## src/rtl/mult_share_ctrl.sv

```systemverilog
// ============================================================================
// Module   : mult_share_ctrl
// Purpose  : Round-robin front end sharing one shift-add multiplier between
//            two valid/ready requesters, returning products per requester.
// Revision : 1.0  initial release
// ============================================================================
`default_nettype none

module mult_share_ctrl #(
    parameter  int WIDTH = 3,
    localparam int CW    = $clog2(WIDTH + 1)
) (
    input  logic                 clk,
    input  logic                 reset,
    input  logic [1:0]           req_valid,
    output logic [1:0]           req_ready,
    input  logic [WIDTH-1:0]     req_m0,
    input  logic [WIDTH-1:0]     req_M0,
    input  logic [WIDTH-1:0]     req_m1,
    input  logic [WIDTH-1:0]     req_M1,
    output logic [1:0]           rsp_valid,
    input  logic [1:0]           rsp_ready,
    output logic [2*WIDTH-1:0]   rsp_R,
    output logic                 busy,
    output logic [CW-1:0]        count_out
);

    typedef enum logic [1:0] {
        c_IDLE = 2'd0,
        c_RUN  = 2'd1,
        c_DONE = 2'd2
    } state_t;

    state_t              r_state;
    state_t              w_next_state;

    logic [WIDTH-1:0]    r_m;
    logic [2*WIDTH-1:0]  r_M;
    logic [2*WIDTH-1:0]  r_acc;
    logic [2*WIDTH-1:0]  r_rsp_R;
    logic [1:0]          r_rsp_valid;
    logic [CW-1:0]       r_count;
    logic                r_owner;
    logic                r_last_grant;

    logic                w_grant;
    logic [1:0]          w_req_ready;
    logic                w_accept;
    logic                w_rsp_hs;

    always_ff @(posedge clk or negedge reset) begin
        if (!reset) begin
            r_state <= c_IDLE;
        end else begin
            r_state <= w_next_state;
        end
    end

    // Ready is also gated by the active-low reset so nothing looks accepted
    // while the block is held in reset.
    always_comb begin
        w_next_state = r_state;
        w_grant      = 1'b0;
        w_req_ready  = 2'b00;
        w_accept     = 1'b0;
        w_rsp_hs     = 1'b0;

        case (req_valid)
            2'b01:   w_grant = 1'b0;
            2'b10:   w_grant = 1'b1;
            2'b11:   w_grant = ~r_last_grant;
            default: w_grant = 1'b0;
        endcase

        case (r_state)
            c_IDLE: begin
                w_req_ready[w_grant] = req_valid[w_grant] & reset;
                w_accept             = |w_req_ready;
                if (w_accept) begin
                    w_next_state = c_RUN;
                end
            end
            c_RUN: begin
                if (r_count == CW'(1)) begin
                    w_next_state = c_DONE;
                end
            end
            c_DONE: begin
                w_rsp_hs = r_rsp_valid[r_owner] & rsp_ready[r_owner];
                if (w_rsp_hs) begin
                    w_next_state = c_IDLE;
                end
            end
            default: begin
                w_next_state = c_IDLE;
            end
        endcase
    end

    always_ff @(posedge clk or negedge reset) begin
        if (!reset) begin
            r_m          <= '0;
            r_M          <= '0;
            r_acc        <= '0;
            r_rsp_R      <= '0;
            r_rsp_valid  <= 2'b00;
            r_count      <= '0;
            r_owner      <= 1'b0;
            r_last_grant <= 1'b1;
        end else begin
            case (r_state)
                c_IDLE: begin
                    if (w_accept) begin
                        r_m          <= w_grant ? req_m1 : req_m0;
                        r_M          <= {{WIDTH{1'b0}}, (w_grant ? req_M1 : req_M0)};
                        r_acc        <= '0;
                        r_owner      <= w_grant;
                        r_last_grant <= w_grant;
                        r_count      <= CW'(WIDTH);
                    end
                end
                c_RUN: begin
                    if (r_m[0]) begin
                        r_acc <= r_acc + r_M;
                    end
                    r_m     <= r_m >> 1;
                    r_M     <= r_M << 1;
                    r_count <= r_count - CW'(1);
                end
                c_DONE: begin
                    // Result is presented one cycle after entering DONE and
                    // released only after the owner has seen it valid.
                    if (w_rsp_hs) begin
                        r_rsp_valid <= 2'b00;
                    end else begin
                        r_rsp_valid <= r_owner ? 2'b10 : 2'b01;
                        r_rsp_R     <= r_acc;
                    end
                end
                default: begin
                    r_rsp_valid <= 2'b00;
                end
            endcase
        end
    end

    assign req_ready = w_req_ready;
    assign rsp_valid = r_rsp_valid;
    assign rsp_R     = r_rsp_R;
    assign busy      = (r_state != c_IDLE);
    assign count_out = r_count;

endmodule

`default_nettype wire
```

## config.mk

```make
export PLATFORM = asap7
export DESIGN_NAME = mult_share_ctrl
export DESIGN_NICKNAME = d
export VERILOG_FILES = /design/src/rtl/mult_share_ctrl.sv
export SDC_FILE = /design/constraint.sdc
export NUM_CORES = 1
export LEC_CHECK = 0
export BUFFER_PORTS_ARGS = -buffer_cell BUFx2_ASAP7_75t_R
export CAP_MARGIN = 20
export CORE_MARGIN = 1
export CORE_UTILIZATION = 29
export CORNER = BC
export CTS_CLUSTER_DIAMETER = 15
export DETAILED_ROUTE_END_ITERATION = 10
export GPL_TIMING_DRIVEN = 1
export SYNTH_ARGS = -nofsm -noshare
export SYNTH_HDL_FRONTEND = slang
export SYNTH_SLANG_ARGS = --single-unit
export TNS_END_PERCENT = 5
```

## constraint.sdc

```tcl
# times in ps, capacitances in fF
create_clock -name clk -period 540 [get_ports clk]
set_input_delay 0 -clock clk [delete_from_list [all_inputs] [get_ports clk]]
set_output_delay 0 -clock clk [all_outputs]
set_load 2 [all_outputs]
```

## Word level (Yosys, flattened, before mapping)

Index checks and enable logic that the tools add are counted.

| word-level totals | value |
|---|---|
| RAM bits | 0 |
| bits of input ports | 18 |
| bits in registers | 29 |
| ROM bits | 0 |
| output and inout bits | 13 |
| bits in latches | 0 |
| memories kept | 0 |

| cells by class | value |
|---|---|
| add/sub/neg operators | 2 |
| shifts and indexed selects | 0 |
| equal/unequal tests | 10 |
| magnitude comparators | 3 |
| divide/modulo/power cells | 0 |
| reduce and logical (&&, ||, !) cells | 11 |
| bitwise logic cells | 5 |
| mux-type cells | 30 |
| multipliers | 0 |

Operator list:

| cell | count |
|---|---|
| 6-bit case mux with 2 select lines | 2 |
| 6-bit 2-to-1 mux | 3 |
| 2-bit 2-to-1 mux | 7 |
| 2-bit inequality test (second input constant) | 5 |
| 1-bit 2-to-1 mux | 9 |
| 3-bit 2-to-1 mux | 3 |
| 2-bit case mux with 2 select lines | 2 |
| 6-bit adder | 1 |
| 2-bit == test (second input constant) | 3 |
| 2-bit case mux with 3 select lines | 1 |
| 3-bit case mux with 2 select lines | 1 |
| 2-bit AND reduction | 3 |
| 3-bit AND reduction | 2 |
| 2-bit by 1-bit == test with 1-bit output (second input constant) | 2 |
| 1-bit by 2-bit less-than comparator with 1-bit output (second input constant) | 2 |
| 2-bit nonzero test | 2 |
| 2-bit OR reduction | 2 |
| 1-bit bitwise AND | 2 |
| 2-bit bitwise AND | 1 |
| 2-bit logical NOT | 1 |
| 1-bit inverter | 2 |
| 1-bit case mux with 2 select lines | 1 |
| 2-bit by 1-bit subtractor with 2-bit output (second input constant) | 1 |
| 1-bit demux with 1-bit select | 1 |
| 2 further kinds | 2 |

## Logic depth before layout (Yosys ltp)

Gate-level depths: netlist of the first run.

| depth | value |
|---|---|
| depth in word-level cells | 11 |
| gate-level depth with buffers | 8 |
| gate-level depth less buffers | 8 |

## Least setup slack after synthesis of the first run

No wires, ideal clock.

| timing | value |
|---|---|
| path kind | register to register |
| from | register r_acc[4] |
| to | register r_acc[5] |
| arrival time | 189.0 ps |
| cell stages (with the launch flop) | 7 |
| buffers on the path | 0 |
| slack | 336.4 ps |
| setup time | 14.6 ps |
| cells stage by stage | DFFASRHQNx1 > OA22x2 > OA211x2 > OR5x1 > XOR2x2 > AND3x1 > AO21x2 |

| between the ends | value |
|---|---|
| longest elaborated chain between the ends | 3 |

Ends and longest elaborated chain:

| item | RTL line | RTL |
|---|---|---|
| start: declaration | 39 | `logic [2*WIDTH-1:0] r_acc;` |
| start signal: assignment | 124 | `r_acc <= r_acc + r_M;` |
| 6-bit adder | 124 |  |
| 6-bit 2-to-1 mux | 123 | `if (r_m[0]) begin` |
| 6-bit case mux with 2 select lines | 111 | `case (r_state)` |

Every way passes these cells. The select of a mux whose other input is x is not followed.
A chain may end at the register's enable or synchronous reset.

## Worst setup path after layout of the first run

| timing | value |
|---|---|
| from | register r_state[1] |
| to | output req_ready[1] |

| between the ends | value |
|---|---|
| longest elaborated chain between the ends | 2 |

Ends and longest elaborated chain:

| item | RTL line | RTL |
|---|---|---|
| start: declaration | 34 | `state_t r_state;` |
| start signal: assignment | 53 | `r_state <= c_IDLE;` |
| start signal: assignment | 55 | `r_state <= w_next_state;` |
| 2-bit logical NOT | 75 | `case (r_state)` |
| 2-bit 2-to-1 mux | 75 |  |
| end: declaration | 16 | `output logic [1:0] req_ready,` |

Every way passes these cells.

==> results.cfg, run 1 <==
[route]
m2_length_um = 203
first_pass_iters = 2
drc = 0
wl_m3_um = 211
vias = 1772
wl_um = 460
via_per_inst = 5.59
wl_per_cell_um = 1.45
route.m4.wl_um = 35
drt-initial-drc-count = 44
ant_nets = 0

[final_layout]
regArea_um2 = 11.0
multiInputGateArea_um2 = 11.3
area_delta_synth_final_pct = 27.9
n_antenna_cell = 0
nets = 270
design_area_um2 = 31.1
stdcell_count = 317
fin_util = 0.384
num-fill-cells = 436
drive_gt1_frac = 0.394

[yosys]
ys_types = 30
yosysTopAreaCell = DFFASRHQNx1
synth_top_cells_by_area = DFFASRHQNx1 45%, NAND2x1 5.8%, INVx1 5.2%, AO21x1 5.0%, OA21x2 4.6%
yosysWarnings = 1
ys_ff_latch = 29
synth_ff_type = DFFASRHQNx1
postSynthAreaPerCell_um2 = 0.140
ys_async_sr_fraction = 1.00
syn-cell-area_um2 = 24.3
ys_seq_area_frac = 0.453
synth_commonest_cells = 29 x DFFASRHQNx1, 29 x INVx1, 16 x NAND2x1
syn_inst = 173
yosysTopAreaCellShare = 0.453

[cts]
cts_buffer_depth = 2
cts_buffers = 5
clkTransAtPathRegs_ps = 20
cts_tree = done
cts_max_level = 2
clkLatencyLatePin_ps = 36
cts-root-buf = BUFx2
clock-sinks = 29

[outcome]
status = completed

[die]
rows = 33
coreArea_um2 = 80.8
die_x_um = 11.1
dieArea_um2 = 124
start_util = 0.300
num_io_pins = 31
die_y_um = 11.1

[timing]
setup_ws_ps = 319
fin_crit_sh = 0.409
clock_skew_ps = 3.00
slew_headroom = 0.713
worst-slew-pin-transition_ps = 92.0
drv_slew = 0
max_freq_mhz = 4520
fin_tns_setup_ps = 0
holdWs_ps = 2.25
hold_viol_final = 0
fin_crit_ps = 221
rsz0062_at_grt = no
setup-violations-final = 0

[min_path]
whs_path_depth = 5
worstHoldStart = req_M1[1]
min_path_type = in2reg
hold_end = r_M[1]$_DFFE_PN0P_

[job]
maxCapViolCount = 0

[power]
vdd_drop_max_v = 0.00249
p_clk_frac = 0.107
power.density_nw_per_um2 = 14700
seqPwrFrac = 0.383
p_comb_frac = 0.510
p_int_mw = 0.272
sw_frac_of_total = 0.405
p_switching_mw = 0.185
p_leak_nw = 14.1
finalPower_mw = 0.457

[worst_setup_path]
cp_cell_sequence = AND3x1, NAND2x1, INVx1, BUFx2
reg2reg_to = r_acc[5]$_DFFE_PN0P_
worstSetupEndpointType = output port
crit_type = reg2out
rrSetupSlack_ps = 323
crit_start = r_state[1]$_DFFE_PN0P_
cp_slowest_cell = DFFASRHQNx1
reg2regPathDepth = 6
r2r_start = r_M[2]$_DFFE_PN0P_
worstPathMaxFanout = 16
cpPeakStageDelay_ps = 68
worstPathArrival_ps = 221
required_ps = 540
start_kind = flip-flop

[global_routing]
grt_pass1_vias = 1686
grt_usage = 0.0486
grt_max_degree = 29
grt_pass1_wl_um = 765
grt-ovfl-total = 0

[place]
place_ws_ps = 324
place.gp.congestion = 0.521
dp_hpwl_um = 330
dp.cells = 290
placed_cell_area_um2 = 29.0
portBuffers = 30
==> power by group through the flow <==
stage	clock (mW)	sequential (mW)	combinational, mW
detailed placement	0	0.178	0.230
global placement	0	0.177	0.228
floorplan	0	0.162	0.213
global route	0.0526	0.179	0.245
CTS	0.0503	0.176	0.235
finish	0.0490	0.175	0.233
==> cells in the final DEF, fill, tap and decap left out <==
cell         instances
AND2x2              10
AND3x1               3
AND4x1               1
AO21x1              14
AO21x2               1
AO221x1              2
AO32x1               2
AOI21x1              3
BUFx2               56
BUFx8                1
DFFASRHQNx1         29
FAx1                 1
INVx1               29
MAJx2                3
NAND2x1             16
NOR2x1               7
OA211x2              6
OA21x2              11
OA222x2              2
OA22x2               2
OA33x2               1
OAI21x1              7
OAI22x1              4
OR2x2                2
OR3x1                4
OR5x1                1
TIEHIx1             29
XNOR2x2              2
XOR2x2               2
==> worst max path at each step <==
stage                            to  slack [ps]
2_1_floorplan  r_acc[5]$_DFFE_PN0P_         336
3_3_place_gp   r_acc[5]$_DFFE_PN0P_         327
3_5_place_dp   r_acc[2]$_DFFE_PN0P_         324
4_1_cts                req_ready[1]         319
5_1_grt                req_ready[1]         307
6_report               req_ready[1]         319
==> registers in the layout, summed over array words and instances (netlist names) <==
name          flops
r_last_grant      1
r_state           2
count_out         2
rsp_R             6
r_owner           1
rsp_valid         2
r_m               3
r_acc             6
r_M               6
==> worst max-delay path: cells and delay by family (launching register included) <==
family | cells | cell delay (ps)
simple gates | 2 | 87
buf+inv | 2 | 26
flops | 1 | 68
==> final cells by class <==
class / instances / area share
tie: 29 / 0.0408
timing repair buffer: 50 / 0.117
sequential: 29 / 0.354
tap: 66 / 0.0620
multi-input combinational: 107 / 0.365
clock buffer: 7 / 0.0197
inverter: 29 / 0.0408
==> per-layer routing <==
layer,global-route usage,part of all wire,up-vias
M3,0.0902,0.46,68
M6,0,0,0
M4,0.0235,0.076,12
M5,0.0115,0.020,0
M1,-,-,704
M7,0,0,-
M2,0.113,0.44,988
==> kinds of logic (layout without fill, tap and decap cells) <==
group,count (synthesis),after routing,synth area share
AO/OA/AOI/OAI,55,55,0.256
AND/OR/NAND/NOR,44,44,0.160
adder cells (fa/ha/maj),4,4,0.0246
XOR/XNOR,4,4,0.0264
buffers and inverters,36,86,0.0781
other,1,29,0.00180
flip-flops,29,29,0.453
==> what timing repair did <==
action / CTS / global route
hold buffers: 20 / 0
hold endpoints to repair: 37 / 0
gates resized for setup: 0 / 0
setup buffers: 0 / 0
Power figures use the tool's default switching activity.
==> run 2, diff against run 1 <==
Settings changed: ABC_AREA set to 1.
Clock period 540 ps to 180 ps, I/O delays scaled along.
==> results.cfg, run 2 <==
[cts]
cts_buffers = 5
clock-sinks = 29
clkTransAtPathRegs_ps = 21
cts_tree = done
cts_max_level = 2
clkLatencyLatePin_ps = 37
cts_resized = 0
cts-root-buf = BUFx2
cts_buffer_depth = 2

[yosys]
yosysTopAreaCell = DFFASRHQNx1
synth_top_cells_by_area = DFFASRHQNx1 45%, OAI21x1 8.1%, AO21x1 5.7%, NAND2x1 5.0%, NOR2x1 4.6%
ys_types = 33
synth_xor_xnor_area_share = 0.0326
synth_comb_area_leader = compound AO/OA/AOI/OAI gates
ys_ff_latch = 29
synth_most_common_cell = DFFASRHQNx1
yosysTopAreaCellShare = 0.447
syn-cell-area_um2 = 24.6
postSynthAreaPerCell_um2 = 0.144
yosysWarnings = 1
ys_seq_area_frac = 0.447
syn_inst = 171
synth-compound-area-share = 0.246
ys_async_sr_fraction = 1.00
synth_commonest_cells = 29 x DFFASRHQNx1, 23 x INVx1, 17 x OAI21x1
synthSimpleGateAreaFrac = 0.184
synth_adder_area_share = 0.0136
synth_ff_type = DFFASRHQNx1

[die]
start_util = 0.301
rows = 33
die_x_um = 11.2
coreArea_um2 = 81.8
die_y_um = 11.2
dieArea_um2 = 126
num_io_pins = 31

[timing]
holdWs_ps = -0.182
fin_crit_sh = 0.964
fin_tns_setup_ps = 0
rsz0062_at_grt = yes
worst-slew-pin-transition_ps = 67.1
hold_viol_final = 1
fin_crit_ps = 174
max_freq_mhz = 5760
setup-violations-final = 0
slew_headroom = 0.790
clock_skew_ps = 3.29
drv_slew = 0

[power]
p_comb_frac = 0.553
p_clk_frac = 0.139
p_leak_nw = 16.5
p_int_mw = 0.892
seqPwrFrac = 0.308
vdd_drop_max_v = 0.00693
sw_frac_of_total = 0.411
power.density_nw_per_um2 = 45100
p_switching_mw = 0.623

[place]
dp.cells = 298
dp_hpwl_um = 353
portBuffers = 30
place.gp.congestion = 0.557
placed_cell_area_um2 = 30.2

[route]
ant_nets = 0
vias = 1726
drc = 0
drt-initial-drc-count = 12
wl_um = 445
wl_per_cell_um = 1.31
first_pass_iters = 2
via_per_inst = 5.09

[global_routing]
grt_usage = 0.0485
grt_pass1_vias = 1708
grt_max_degree = 30
grt_pass1_wl_um = 782
grt-ovfl-total = 0

[final_layout]
design_area_um2 = 33.6
fin_util = 0.411
area_delta_synth_final_pct = 36.7
num-fill-cells = 442
regArea_um2 = 11.0
drive_gt1_frac = 0.421
n_antenna_cell = 0
stdcell_count = 339
multiInputGateArea_um2 = 11.7
final_cell_mix = 63 x BUFx2, 29 x DFFASRHQNx1, 29 x TIEHIx1, 23 x INVx1, 17 x OAI21x1
nets = 291
final_common_cell = BUFx2

[job]
maxCapViolCount = 0

[worst_setup_path]
worstPathMaxFanout = 8
worstSetupEndpointType = flip-flop
crit_type = reg2reg
start_kind = flip-flop
worstPathArrival_ps = 196
required_ps = 203

[outcome]
status = complete, but fails checks
violations = negative hold slack

[min_path]
min_path_type = in2reg
[run 2: cell count changes in the layout (fill, tap and decap cells not counted), sizes merged, moves of 4 or more]
| cell | delta |
|---|---|
| BUF | +21 |
| NOR2 | +10 |
| OAI21 | +10 |
| OA211 | -6 |
| AND2 | -5 |
| AO22 | +4 |
| AOI21 | +4 |
| OA21 | -4 |
[run 2: kinds of logic (layout without fill, tap and decap cells)]
family | count (synthesis) | count (layout)
buffers and inverters | 34 | 108
AO/OA/AOI/OAI | 55 | 55
other | 1 | 29
XOR/XNOR | 5 | 5
adder cells (fa/ha/maj) | 2 | 2
AND/OR/NAND/NOR | 45 | 45
flip-flops | 29 | 29
[run 2: path summary, 6_finish.rpt]
check / start / to / slack, ps / depth (start not counted)
worst min-delay path: req_valid[0] / r_state[0]$_DFFE_PN0P_ / -0.2 / 5
min in group asynchronous: reset / r_state[0]$_DFFE_PN0P_ / 4 / 4
worst min register to register: r_last_grant$_DFFE_PN1P_ / r_last_grant$_DFFE_PN1P_ / 39 / 1
max in group asynchronous: reset / r_last_grant$_DFFE_PN1P_ / 142 / 4
worst max-delay path: r_state[0]$_DFFE_PN0P_ / r_acc[1]$_DFFE_PN0P_ / 6 / 6
worst max register to register: r_state[0]$_DFFE_PN0P_ / r_acc[1]$_DFFE_PN0P_ / 6 / 6
[run 2: final cells by class]
| class | count | share of cell area |
|---|---|---|
| Clock buffer | 8 | 0.0282 |
| Inverter | 30 | 0.0443 |
| Multi-Input combinational cell | 107 | 0.348 |
| Sequential cell | 29 | 0.327 |
| Tap cell | 66 | 0.0573 |
| Tie cell | 29 | 0.0378 |
| Timing Repair Buffer | 70 | 0.157 |
[run 2: power groups by stage]
stage / Clock [mW] / Combinational, mW / Sequential, mW
after global routing: 0.219 / 0.884 / 0.475
after detailed placement: 0 / 0.781 / 0.481
after floorplan: 0 / 0.636 / 0.485
after CTS: 0.212 / 0.839 / 0.468
final: 0.210 / 0.838 / 0.467
after global placement: 0 / 0.777 / 0.479
[run 2: critical path, stage by stage (launching register included)]
cell	delay, ps
DFFASRHQNx1	54
BUFx3	20
NOR2x1	14
AND2x4	20
NOR2x2	17
OR3x1	26
OAI21x1	7
[run 2: per-layer routing]
metal | up-vias | part of all wire | global-route usage | wire, µm
M7 | - | 0 | 0 | 0
M6 | 0 | 0 | 0 | 0
M5 | 0 | 0.025 | 0.0108 | 11
M4 | 13 | 0.097 | 0.0250 | 43
M3 | 75 | 0.47 | 0.0935 | 208
M2 | 921 | 0.41 | 0.108 | 182
M1 | 717 | - | - | -
[run 2: repair_timing]
action | 4_1_cts | 5_1_grt
setup endpoints to repair | 2 | 2
hold endpoints to repair | 37 | 0
hold buffers | 28 | 0
setup buffers | 3 | 2
pin swaps | 0 | 0
[run 2: through the flow]
| stage | worst slack (ps) | power [mW] |
|---|---|---|
| detailed placement | 15.4 | 1.26 |
| global placement | 17.4 | 1.26 |
| floorplan | 12.9 | 1.12 |
| CTS | 3.45 | 1.52 |
| finish | 6.44 | 1.51 |
| global route | -1.32 | 1.58 |
